===== src/rtl/instr_encoder_pkg.sv =====
// Shared RV32I opcode constants for the encoder, sign-extension unit and decoder.
// Also holds the signed 12-bit immediate range check used by the I, L and S formats.
package instr_encoder_pkg;

    localparam logic [6:0] OP_I = 7'b0010011;
    localparam logic [6:0] OP_L = 7'b0000011;
    localparam logic [6:0] OP_S = 7'b0100011;
    localparam logic [6:0] OP_R = 7'b0110011;

    // True when imm sign-extends losslessly from bit 11 (-2048..2047).
    function automatic logic imm_fits12(input logic [31:0] imm);
        return imm[31:11] == {21{imm[11]}};
    endfunction

endpackage


===== src/rtl/instr_encoder_sync_fifo.sv =====
// Synchronous FIFO with extra-MSB pointers for full/empty detection.
// The head reads as zero while empty, so out_data is defined after reset.
module sync_fifo #(
    parameter int unsigned WIDTH = 32,
    parameter int unsigned DEPTH = 4
) (
    input  logic             clk,
    input  logic             rst,
    input  logic             push,
    input  logic [WIDTH-1:0] din,
    input  logic             pop,
    output logic [WIDTH-1:0] dout,
    output logic             full,
    output logic             empty
);

    localparam int unsigned IW = (DEPTH > 1) ? $clog2(DEPTH) : 1;

    logic [WIDTH-1:0] mem [DEPTH];
    logic [IW:0]      wr_ptr;
    logic [IW:0]      rd_ptr;

    assign empty = (wr_ptr == rd_ptr);
    assign full  = (wr_ptr[IW] != rd_ptr[IW]) && (wr_ptr[IW-1:0] == rd_ptr[IW-1:0]);
    assign dout  = empty ? '0 : mem[rd_ptr[IW-1:0]];

    always_ff @(posedge clk) begin
        if (rst) begin
            wr_ptr <= '0;
            rd_ptr <= '0;
        end else begin
            if (push && !full)
                wr_ptr <= wr_ptr + (IW+1)'(1);
            if (pop && !empty)
                rd_ptr <= rd_ptr + (IW+1)'(1);
        end
    end

    always_ff @(posedge clk) begin
        if (push && !full)
            mem[wr_ptr[IW-1:0]] <= din;
    end

endmodule


===== src/rtl/instr_encoder.sv =====
// Packs decoded RV32I fields (I, L, S, R formats) into instruction words and
// queues them with sequential byte addresses for loading instruction memory.
module instr_encoder
    import instr_encoder_pkg::*;
#(
    parameter int unsigned    DEPTH     = 4,
    parameter int unsigned    AW        = 32,
    parameter logic [AW-1:0]  BASE_ADDR = '0
) (
    input  logic          clk,
    input  logic          rst,
    input  logic          in_valid,
    output logic          in_ready,
    input  logic [6:0]    opcode,
    input  logic [4:0]    rd,
    input  logic [4:0]    rs1,
    input  logic [4:0]    rs2,
    input  logic [2:0]    funct3,
    input  logic [6:0]    funct7,
    input  logic [31:0]   imm,
    output logic          out_valid,
    input  logic          out_ready,
    output logic [31:0]   out_data,
    output logic [AW-1:0] out_addr,
    output logic          err,
    output logic [7:0]    err_count
);

    logic [31:0] word;
    logic        legal;
    logic        accept;
    logic        push;
    logic        pop;
    logic        full;
    logic        empty;

    always_comb begin
        word  = '0;
        legal = 1'b0;
        case (opcode)
            OP_I, OP_L: begin
                word  = {imm[11:0], rs1, funct3, rd, opcode};
                legal = imm_fits12(imm);
            end
            OP_S: begin
                word  = {imm[11:5], rs2, rs1, funct3, imm[4:0], opcode};
                legal = imm_fits12(imm);
            end
            OP_R: begin
                word  = {funct7, rs2, rs1, funct3, rd, opcode};
                legal = 1'b1;
            end
            default: ;
        endcase
    end

    assign in_ready  = !full;
    assign out_valid = !empty;
    assign accept    = in_valid && in_ready;
    assign push      = accept && legal;
    assign pop       = out_valid && out_ready;

    sync_fifo #(
        .WIDTH (32),
        .DEPTH (DEPTH)
    ) u_fifo (
        .clk   (clk),
        .rst   (rst),
        .push  (push),
        .din   (word),
        .pop   (pop),
        .dout  (out_data),
        .full  (full),
        .empty (empty)
    );

    always_ff @(posedge clk) begin
        if (rst) begin
            out_addr  <= BASE_ADDR;
            err       <= 1'b0;
            err_count <= '0;
        end else begin
            if (pop)
                out_addr <= out_addr + AW'(4);
            // Illegal fields still complete the handshake; only the error state records them.
            if (accept && !legal) begin
                err <= 1'b1;
                if (err_count != 8'hFF)
                    err_count <= err_count + 8'd1;
            end
        end
    end

endmodule

===== config.mk =====
export PLATFORM = ihp-sg13g2
export DESIGN_NAME = instr_encoder
export DESIGN_NICKNAME = d
export VERILOG_FILES = /design/src/rtl/instr_encoder_pkg.sv /design/src/rtl/instr_encoder_sync_fifo.sv /design/src/rtl/instr_encoder.sv
export SDC_FILE = /design/constraint.sdc
export NUM_CORES = 1
export LEC_CHECK = 0
export BUFFER_PORTS_ARGS = -buffer_cell sg13g2_buf_2
export CAP_MARGIN = 25
export CORE_MARGIN = 24
export CORE_UTILIZATION = 60
export DETAILED_ROUTE_END_ITERATION = 7
export GPL_ROUTABILITY_DRIVEN = 0
export PLACE_DENSITY = 0.87
export SYNTH_ARGS = -nofsm -noshare
export SYNTH_HDL_FRONTEND = slang
export SYNTH_SLANG_ARGS = --single-unit

===== constraint.sdc =====
create_clock -name clk -period 2.55 [get_ports clk]
set_input_delay 0.51 -clock clk [delete_from_list [all_inputs] [get_ports clk]]
set_output_delay 0.51 -clock clk [all_outputs]
set_load 0.01 [all_outputs]

* Word-level counts from Yosys, hierarchy flattened
Memory sizes are Yosys's and may differ from the RTL's. A register that Yosys moved wholly into a read port is not among the register bits.
Index checks and enable logic that the tools add are counted.
** Operators by class
- $add $sub $neg :: 4
- Eq/ne operators :: 9
- Muxes and demuxes :: 7
- Reduce and logical (&&, ||, !) cells :: 13
** Operator list (number)
- case mux 32 bit (3 select lines) :: 1
- adder 32 x 3 -> 32 bit, second input constant :: 1
- 2-to-1 mux 32 bit :: 1
- == test 20 bit :: 1
- == test 7 x 6 -> 1 bit, second input constant :: 2
- adder 8 x 1 -> 8 bit, second input constant :: 1
- != test 8 bit, second input constant :: 1
- == test 7 x 2 -> 1 bit, second input constant :: 1
- == test 7 x 5 -> 1 bit, second input constant :: 1
- logical AND 1 bit :: 7
- adder 3 x 1 -> 3 bit, second input constant :: 2
- 2-to-1 mux 2 bit :: 2
- == test 3 bit :: 1
- logical NOT 1 bit :: 3
- OR reduction 3 bit :: 1
- == test 2 bit :: 1
- 2-to-1 mux 1 bit :: 2
- case mux 1 bit (2 select lines) :: 1
- AND reduction 2 bit :: 1
- OR reduction 2 bit :: 1
- != test 1 bit :: 1
** Word-level totals
- Register bits after elaboration :: 47
- Bits in writable memories :: 128
- Input bits :: 68
- Output and inout port bits :: 75
- Logic and storage cells :: 39
- Memories :: 1
** Memory list
- u_fifo.mem :: words 4, bits a word 32, rd ports 1, clocked after Yosys merged registers in 1, wr ports 1, RTL line instr_encoder_sync_fifo.sv:19 : logic [WIDTH-1:0] mem [DEPTH];

* Depth between registers and ports, before layout
Gate-level depths: netlist (run 1).
- Depth in word-level cells :: 8
- Depth in mapped cells :: 11
- Mapped depth without buffers :: 6

* By module
From an unflattened synthesis (run 1), not the netlist that was laid out.
** Unflattened totals
- Cell total of the unflattened synthesis :: 690
- Area total of the unflattened synthesis :: 15549.4 sq um
** Modules (own cells, without submodules)
- sync_fifo :: instances 1, cells each 394, area an instance 11222.1 sq um, seq. area each 6662.5 sq um
- instr_encoder :: instances 1, cells each 296, area an instance 4327.3 sq um, seq. area each 1910.6 sq um

* Worst setup path before layout (run 1)
OpenSTA, ideal clock, no wires.
- Path type :: input port to flip-flop
- Start point :: input opcode[5]
- End point :: memory u_fifo.mem[1][25]
- Setup time :: 122 ps
- Data arrival time :: 1758 ps
- Required time :: 2428 ps
- Slack :: 670 ps
- Cell stages on the path :: 11
- Buffers on the path :: 5
- Cells stage by stage :: buf_4 -> and2_1 -> buf_4 -> or4_1 -> a221oi_1 -> a21oi_2 -> buf_4 -> nor4_2 -> buf_4 -> buf_8 -> mux2_1
** Between the ends
- Cells in the longest elaborated chain, start to end :: 7
- Elaborated cells on any way between the ends :: 12
- Classes of those cells :: eq/ne: 4; mux: 4; reduce/logical: 4
** RTL lines
- start: declaration :: RTL line instr_encoder.sv:14 : input logic [6:0] opcode,
- == test 7 x 6 -> 1 bit, or another cell as far along :: RTL line instr_encoder.sv:40 : case (opcode)
- OR reduction 3 bit (no source line)
- case mux 1 bit (2 select lines) :: RTL line instr_encoder.sv:40
- logical AND 1 bit :: RTL line instr_encoder.sv:60 : assign push = accept && legal;
- logical AND 1 bit :: RTL line instr_encoder_sync_fifo.sv:40 : if (push && !full)
- 2-to-1 mux 1 bit :: RTL line instr_encoder_sync_fifo.sv:40
- 2-to-1 mux 1 bit (not written as such) :: RTL line instr_encoder_sync_fifo.sv:41 : mem[wr_ptr[IW-1:0]] <= din;
- end: declaration :: RTL line instr_encoder_sync_fifo.sv:19
Several ways; a longest one is shown, not always the timed one.

* Final worst setup path (run 1)
- Start point :: register u_fifo.wr_ptr[0]
- End point :: output out_data[12]
** Between the ends
- Cells in the longest elaborated chain, start to end :: 2
** RTL lines
- start: declaration :: RTL line instr_encoder_sync_fifo.sv:20 : logic [IW:0] wr_ptr;
- start signal: assignment :: RTL line instr_encoder_sync_fifo.sv:33 : wr_ptr <= wr_ptr + (IW+1)'(1);
- == test 3 bit :: RTL line instr_encoder_sync_fifo.sv:23 : assign empty = (wr_ptr == rd_ptr);
- 2-to-1 mux 32 bit :: RTL line instr_encoder_sync_fifo.sv:25 : assign dout = empty ? '0 : mem[rd_ptr[IW-1:0]];
- end: declaration :: RTL line instr_encoder.sv:23 : output logic [31:0] out_data,
Every way passes these cells.

==> results.json, run 1 <==
{
  "avgSynthCellArea_sq_um": 21.8,
  "path_max_fanout": 8,
  "wl_mm": 28.4,
  "ys.flop_type": "dfrbpq_1",
  "rows": 40,
  "hold_start": "u_fifo.mem[1][1]",
  "critPathMostFrequentCell": "buf_1",
  "tns_ns": 0,
  "tightest_slew_ns": 0.416,
  "fillers": 906,
  "clock_path_buffers": 3,
  "leakage_nw": 460,
  "finClkSkew_ns": 0.00769,
  "p_per_area_mw_per_mm2": 341,
  "antenna_found_initial": 0,
  "netlist_area_sq_mm": 0.0145,
  "cts_tree": "built",
  "hold_buffers": 0,
  "drive_gt1_share_pct": 19.1,
  "drv_fanout": 1,
  "finalNetCount": 1077,
  "start_util_pct": 61.7,
  "synth_seq_cells": 159,
  "drcViolationCount": 0,
  "grt_max_degree": 17,
  "power_mw": 6.20,
  "crit_buf_inv": 3,
  "multi_input_area_sq_mm": 0.00600,
  "dpl.hpwl_mm": 21.3,
  "timing.final.crit_share_pct": 88.6,
  "worst_path_max_delay_cell": "nand3b_1",
  "die-area_sq_mm": 0.0413,
  "yosysTopAreaCell": "dfrbpq_1",
  "violations": "max-fanout violations",
  "path_cells": "xnor2_1 > nand3b_1 > buf_1 > buf_1 > and2_1 > buf_2",
  "synth_top_area_share_pct": 53.9,
  "synthDistinctLibCells": 33,
  "first_pass_iters": 4,
  "num_io_pins": 143,
  "cts_buffers": 49,
  "finalMaxSlewViolations": 0,
  "grt_pass1_vias": 5982,
  "cp.required_ns": 2.04,
  "drt_iter0_markers": 294,
  "diodes": 0,
  "seq_area_frac_synth_pct": 53.9,
  "clkTransAtPathRegs_ns": 0.03,
  "synth_area_leaders": "dfrbpq_1 54%, mux2_1 14%, mux4_1 7.4%",
  "clock_sinks": 159,
  "cp_top_family": "buffers and inverters",
  "htree_num_levels": 5,
  "yosysWarnings": 1,
  "min_period_ns": 2.26,
  "critPathLaunchType": "flop",
  "setup_viol": 0,
  "arrival_ns": 1.75,
  "max_freq_mhz": 443,
  "vias": 5624,
  "hold_violations": 0,
  "wl_per_cell_um": 28.2,
  "crit_path_max_incr_delay_ns": 0.33,
  "vdd_drop_max_uv": 15800,
  "final-seq-area_sq_mm": 0.00779,
  "syn2layout_area_growth_pct": 25.7,
  "coreArea_sq_mm": 0.0234,
  "cts-resized-gates": 0,
  "cp-end-kind": "output port",
  "via_per_inst": 5.58,
  "syn-instance-count": 663,
  "root_buffer": "buf_8",
  "hold_path_class": "flop to flop",
  "maxCapViolCount": 0,
  "grt-ovfl-total": 0,
  "tap_cells": 0,
  "crit_start": "u_fifo.wr_ptr[0]",
  "grt_usage_pct": 9.15,
  "postCtsSetupBuffers": 0,
  "die_w_um": 203,
  "criticalPathCategory": "flop to output port",
  "ant_nets": 0,
  "worstSkewPairLatency_ns": 0.37,
  "rsz0062_at_grt": "false",
  "holdWs_ns": 0.286,
  "slew_headroom_pct": 83.4,
  "grt_pass1_wl_mm": 43.4,
  "portBuffers": 137,
  "die_h_um": 203,
  "rr_startpoint": "u_fifo.wr_ptr[0]",
  "status": "finished with violations"
}
==> logic make-up after synthesis <==
logic type	Yosys count	synth area share (%)
AND/OR/NAND/NOR	225	14.2
flip-flops	159	53.9
multiplexers	139	21.3
buffers and inverters	67	4.53
AO/OA/AOI/OAI	36	2.46
XOR/XNOR	35	3.51
other	2	0.100
==> state kept, by name, indices dropped and copies added (netlist names), named ones only <==
| signal | count |
|---|---|
| out_addr | 30 |
| u_fifo.mem | 112 |
| err | 1 |
| u_fifo.wr_ptr | 3 |
| err_count | 8 |
| u_fifo.rd_ptr | 3 |
==> layout make-up <==
type	instances	share of cell area (%)
clock buffer	49	8.28
inverter	15	0.449
multi-input combinational	435	33.0
sequential	159	42.9
timing repair buffer	185	8.80
clock inverter	1	0.0300
tie	164	6.55
==> power by group <==
| part | switching, mW | internal, mW |
|---|---|---|
| Clock | 0.815 | 1.86 |
| Sequential | 0.00437 | 3.39 |
| Combinational | 0.0820 | 0.0540 |
| Total | 0.901 | 5.30 |
==> routing by layer <==
metal	vias up	wire length (um)	track usage [%]
Metal1	3008	-	-
Metal2	2534	16400	24.1
Metal3	82	11600	13.6
Metal4	0	423	0.0212
Metal5	-	0	0
==> cells in the final DEF, fill, tap and decap left out <==
cell type	synthesis	final
nand3b_1	3	3
nor4_1	12	12
or4_1	3	3
xnor2_1	21	21
tielo	1	5
buf_2	2	141
mux2_1	111	111
buf_16	0	16
nor2_1	45	45
or2_1	2	2
and3_1	4	4
nand2b_1	11	11
or3_1	3	3
dfrbpq_1	159	159
buf_1	36	44
nand2_1	41	41
a21oi_1	26	26
a21oi_2	1	1
o21ai_1	4	4
xor2_1	14	14
nor3_1	10	10
nor4_2	2	2
inv_1	15	16
and4_1	10	10
buf_8	10	33
a21o_1	2	2
mux4_1	28	28
a221oi_1	3	3
nand4_1	11	11
nor2b_1	12	12
tiehi	1	159
nand3_1	11	11
and2_1	45	45
==> worst paths after layout <==
| kind | slack, ns | depth (start not counted) | endpoint |
|---|---|---|---|
| worst min-delay path | 0.29 | 1 | u_fifo.mem[1][1] |
| worst max-delay path | 0.29 | 6 | out_data[12] |
| worst max register to register | 0.76 | 6 | u_fifo.mem[3][4] |
| worst min register to register | 0.29 | 1 | u_fifo.mem[1][1] |
==> metrics by stage <==
step | std cells | setup slack, ns | util, % | instance area (sq um)
6_report | 1008 | 0.290 | 77.5 | 18200
3_3_place_gp | 958 | 0.328 | 71.1 | 16700
2_1_floorplan | 825 | 0.670 | - | 15600
4_1_cts | 1008 | 0.277 | 77.5 | 18200
5_1_grt | 1008 | 0.169 | 77.5 | 18200
3_5_place_dp | 958 | 0.247 | 71.1 | 16700
==> synthesized netlist by cell type, drive strengths merged, types with 12 or more instances <==
library cell,n
nor2b,12
mux4,28
dfrbpq,159
nor2,45
and2,45
mux2,111
nor4,14
inv,15
buf,52
nand2,41
a21oi,27
xor2,14
xnor2,21
==> worst reg2reg max path: stages, from the launching register on <==
cell	delay [ns]
dfrbpq_1	0.28
xnor2_1	0.18
nand3_1	0.22
nand2_1	0.21
or4_1	0.29
buf_1	0.27
mux2_1	0.22
Note: power is estimated with default switching activity, not from simulation.
==> run 2: changes to the inputs <==
--- a/config.mk
+++ b/config.mk
@@ -12,6 +12,7 @@
 export DETAILED_ROUTE_END_ITERATION = 7
 export GPL_ROUTABILITY_DRIVEN = 0
 export PLACE_DENSITY = 0.87
+export SETUP_SLACK_MARGIN = 0.3
 export SYNTH_ARGS = -nofsm -noshare
 export SYNTH_HDL_FRONTEND = slang
 export SYNTH_SLANG_ARGS = --single-unit
==> results.json, run 2 (same netlist as run 1, synthesis figures left out) <==
{
  "status": "finished with violations",
  "violations": "max-fanout violations",
  "wl_per_cell_um": 28.2,
  "min_to": "u_fifo.mem[1][1]",
  "cp-end-kind": "output port",
  "drive_gt1_share_pct": 19.2,
  "rsz0062_at_grt": "false",
  "diodes": 0,
  "dp.cells": 958,
  "hold_start": "u_fifo.mem[1][1]",
  "grt-ovfl-total": 0,
  "clock_sinks": 159,
  "wl_metal3_mm": 11.7,
  "tns_ns": 0,
  "hold_path_depth": 1,
  "dpl.hpwl_mm": 21.3,
  "cts_tree": "built",
  "finClkSkew_ns": 0.00811,
  "drcViolationCount": 0,
  "finalNetCount": 1079,
  "path_max_fanout": 8,
  "criticalPathCategory": "flop to output port",
  "dpl_cell_area_sq_mm": 0.0167,
  "critPathLaunchType": "flop",
  "max_freq_mhz": 473,
  "tap_cells": 0,
  "holdWs_ns": 0.286,
  "largest_reg_flops": 112,
  "power_mw": 6.21,
  "vias": 5663,
  "min_period_ns": 2.12,
  "syn2layout_area_growth_pct": 25.8,
  "stdcell_count": 1010,
  "antenna_found_initial": 0,
  "die_w_um": 203,
  "rr_startpoint": "u_fifo.wr_ptr[0]",
  "setup_viol": 0,
  "num_io_pins": 143,
  "via_per_inst": 5.61,
  "maxCapViolCount": 0,
  "grt_pass1_vias": 5993,
  "cts_buffers": 49,
  "metal2_length_mm": 16.3,
  "ant_nets": 0,
  "top_layer": "Metal4",
  "layout_common_cells": "159 x dfrbpq_1, 159 x tiehi, 141 x buf_2",
  "clkTransAtPathRegs_ns": 0.03,
  "root_buffer": "buf_8",
  "reg2reg_slack_ns": 0.78,
  "arrival_ns": 1.61,
  "start_util_pct": 61.7,
  "grt_usage_pct": 9.16,
  "wl_mm": 28.5,
  "rows": 40,
  "timing.final.crit_share_pct": 82.9,
  "die-area_sq_mm": 0.0413,
  "die_h_um": 203,
  "fin_area_sq_mm": 0.0182,
  "grt_pass1_wl_mm": 43.5,
  "drt_iter0_markers": 291,
  "hold_buffers": 0,
  "leakage_nw": 459,
  "vdd_drop_max_uv": 15700,
  "coreArea_sq_mm": 0.0234,
  "clock_path_buffers": 3,
  "htree_num_levels": 5,
  "portBuffers": 137,
  "slew_headroom_pct": 83.4,
  "ff2ff_path_depth": 6,
  "tightest_slew_ns": 0.417,
  "first_pass_iters": 4,
  "hold_violations": 0,
  "worstSkewPairLatency_ns": 0.37,
  "drv_fanout": 1,
  "finalMaxSlewViolations": 0,
  "cp.required_ns": 2.04,
  "wl_metal4_um": 556,
  "regToRegEndpoint": "u_fifo.mem[3][4]",
  "p_per_area_mw_per_mm2": 341,
  "hold_path_class": "flop to flop",
  "grt_max_degree": 17
}
## run 2: through the flow
stage          util (%)  worst slack, ns
6_report           77.6            0.435
5_1_grt            77.6            0.318
4_1_cts            77.6            0.414
3_5_place_dp       71.1            0.247
3_3_place_gp       71.1            0.328
2_1_floorplan         -            0.670
## run 2: critical path, stage by stage, from the launching register on
cell and delay [ns]:
dfrbpq_1 0.28, xnor2_1 0.17, nand3b_1 0.14, buf_4 0.13, buf_1 0.16, buf_1 0.17, and2_1 0.10, buf_2 0.09
## run 2: timing repair
action | in CTS | in global routing
setup buffers | 2 | 0
gates resized for setup | 0 | 0
setup endpoints to repair | 8 | 0
## run 2: final cells by class
class	count	area [sq um]
Clock buffer	49	1500
Clock inverter	1	5.44
Fill cell	904	5250
Inverter	15	81.6
Multi-Input combinational cell	435	6000
Sequential cell	159	7790
Tie cell	164	1190
Timing Repair Buffer	187	1620
## run 2: worst max-delay path by stage
| stage | slack, ns | from | depth (start not counted) | to |
|---|---|---|---|---|
| floorplan | 0.67 | opcode[5] | 11 | u_fifo.mem[1][25] |
| global placement | 0.33 | imm[11] | 8 | u_fifo.mem[1][10] |
| detailed placement | 0.25 | opcode[5] | 9 | u_fifo.mem[2][14] |
| CTS | 0.41 | flop | 4 | out_data[24] |
| global route | 0.32 | u_fifo.wr_ptr[0] | 7 | out_data[12] |
| finish | 0.43 | u_fifo.wr_ptr[0] | 7 | out_data[12] |
## run 2: layer usage
| layer | track usage (%) | vias up |
|---|---|---|
| Metal1 | - | 3014 |
| Metal2 | 24.2 | 2554 |
| Metal3 | 13.6 | 95 |
| Metal4 | 0.0212 | 0 |
| Metal5 | 0 | - |
## run 2: power by group
part / switching [mW] / internal [mW]
combinational: 0.0820 / 0.0542
sequential: 0.00436 / 3.39
clock: 0.822 / 1.86
total: 0.908 / 5.30
==> run 3: changes to the inputs <==
--- a/config.mk
+++ b/config.mk
@@ -8,10 +8,10 @@
 export BUFFER_PORTS_ARGS = -buffer_cell sg13g2_buf_2
 export CAP_MARGIN = 25
 export CORE_MARGIN = 24
-export CORE_UTILIZATION = 60
+export CORE_UTILIZATION = 56
 export DETAILED_ROUTE_END_ITERATION = 7
 export GPL_ROUTABILITY_DRIVEN = 0
-export PLACE_DENSITY = 0.87
+export PLACE_DENSITY = 0.82
 export SETUP_SLACK_MARGIN = 0.3
 export SYNTH_ARGS = -nofsm -noshare
 export SYNTH_HDL_FRONTEND = slang
==> constraint.sdc (replaced) <==
create_clock -name clk -period 2 [get_ports clk]
set_input_delay 0.4 -clock clk [delete_from_list [all_inputs] [get_ports clk]]
set_output_delay 0.4 -clock clk [all_outputs]
set_load 0.01 [all_outputs]
==> results.json, run 3 (same netlist as run 1, synthesis figures left out) <==
{
  "status": "finished with violations",
  "violations": "max-fanout violations",
  "finalNetCount": 1093,
  "finClkSkew_ns": 0.0130,
  "criticalPathCategory": "flop to output port",
  "via_per_inst": 5.57,
  "drive_gt1_share_pct": 22.4,
  "path_max_fanout": 4,
  "vias": 5700,
  "syn2layout_area_growth_pct": 29.0,
  "slew_headroom_pct": 84.2,
  "grt_max_degree": 17,
  "antenna_found_initial": 0,
  "worst_path_max_delay_cell": "dfrbpq_2",
  "drt_iter0_markers": 294,
  "layout_common_cells": "159 x tiehi, 152 x dfrbpq_1, 146 x buf_2",
  "critPathMostFrequentCell": "buf_2",
  "leakage_nw": 529,
  "diodes": 0,
  "timing.final.crit_share_pct": 83.0,
  "cp.required_ns": 1.60,
  "hold_path_class": "flop to flop",
  "die-area_sq_mm": 0.0436,
  "utilization_pct": 75.1,
  "tightest_slew_ns": 0.395,
  "max_freq_mhz": 602,
  "wl_per_cell_um": 28.1,
  "hold_buffers": 0,
  "crit_path_max_incr_delay_ns": 0.19,
  "grt-ovfl-total": 0,
  "ant_nets": 0,
  "coreArea_sq_mm": 0.0248,
  "path_depth": 6,
  "grt_pass1_wl_mm": 43.5,
  "drv_fanout": 1,
  "clkTransAtPathRegs_ns": 0.03,
  "cts_buffers": 49,
  "cts_tree": "built",
  "wl_mm": 28.8,
  "path_cells": "xnor2_1 > nand3b_1 > buf_2 > buf_8 > and2_2 > buf_2",
  "die_w_um": 209,
  "grt_pass1_vias": 6099,
  "drcViolationCount": 0,
  "portBuffers": 137,
  "die_h_um": 209,
  "root_buffer": "buf_8",
  "first_pass_iters": 4,
  "min_period_ns": 1.66,
  "hold_violations": 0,
  "rows": 41,
  "tap_cells": 0,
  "final_common_cell": "tiehi",
  "cp_top_family": "buffers and inverters",
  "power_mw": 7.93,
  "arrival_ns": 1.26,
  "cp-end-kind": "output port",
  "crit_buf_inv": 3,
  "grt_usage_pct": 8.81,
  "clock_path_buffers": 3,
  "ff2ff_path_depth": 7,
  "rsz0062_at_grt": "true",
  "start_util_pct": 58.2,
  "htree_num_levels": 5,
  "hold_path_depth": 1,
  "clock_sinks": 159,
  "num_io_pins": 143,
  "p_per_area_mw_per_mm2": 425,
  "vdd_drop_max_uv": 5430,
  "setup_viol": 0,
  "critPathLaunchType": "flop",
  "dpl.hpwl_mm": 21.8,
  "worstSkewPairLatency_ns": 0.37,
  "largest_reg_flops": 112,
  "finalMaxSlewViolations": 0,
  "maxCapViolCount": 0
}
[run 3: report_power, final]
part	internal [mW]	switching (mW)	total [mW]
Combinational	0.0721	0.105	0.177
Sequential	4.32	0.00533	4.33
Clock	2.37	1.06	3.43
[run 3: what timing repair did]
item | in CTS | in global routing
pin swaps | 1 | 5
setup buffers | 7 | 4
setup endpoints to repair | 30 | 49
cloned | 0 | 0
gates resized for setup | 27 | 6
[run 3: metrics by stage]
stage               cells  setup WS [ns]  hold slack, ns  cell area (sq um)  setup TNS [ns]
finish               1024          0.340           0.287              18700               0
global route         1024          0.207           0.310              18700               0
CTS                  1020          0.303           0.289              18600               0
detailed placement    963        -0.0156           0.282              16900          -0.115
global placement      963         0.0689           0.278              16900               0
floorplan             825          0.241           0.263              15700               0
[run 3: worst paths after layout]
kind / from / end / slack (ns)
setup reg to reg: out_addr[4] / out_addr[26] / 0.50
hold reg to reg: u_fifo.mem[3][1] / u_fifo.mem[3][1] / 0.29
setup / recovery: u_fifo.wr_ptr[1] / out_data[0] / 0.34
hold / removal: u_fifo.mem[3][1] / u_fifo.mem[3][1] / 0.29
[run 3: area by class of cell]
type	instances	area, sq um
sequential	159	7800
fill	993	6200
multi-input combinational	435	6010
timing repair buffer	201	2060
clock buffer	49	1500
tie	164	1190
inverter	15	81.6
clock inverter	1	5.44
[run 3: layer usage]
metal   global-route usage (%)  wire length, um
Metal5                       0                0
Metal4                       0              476
Metal3                    13.1            11600
Metal2                    23.3            16700
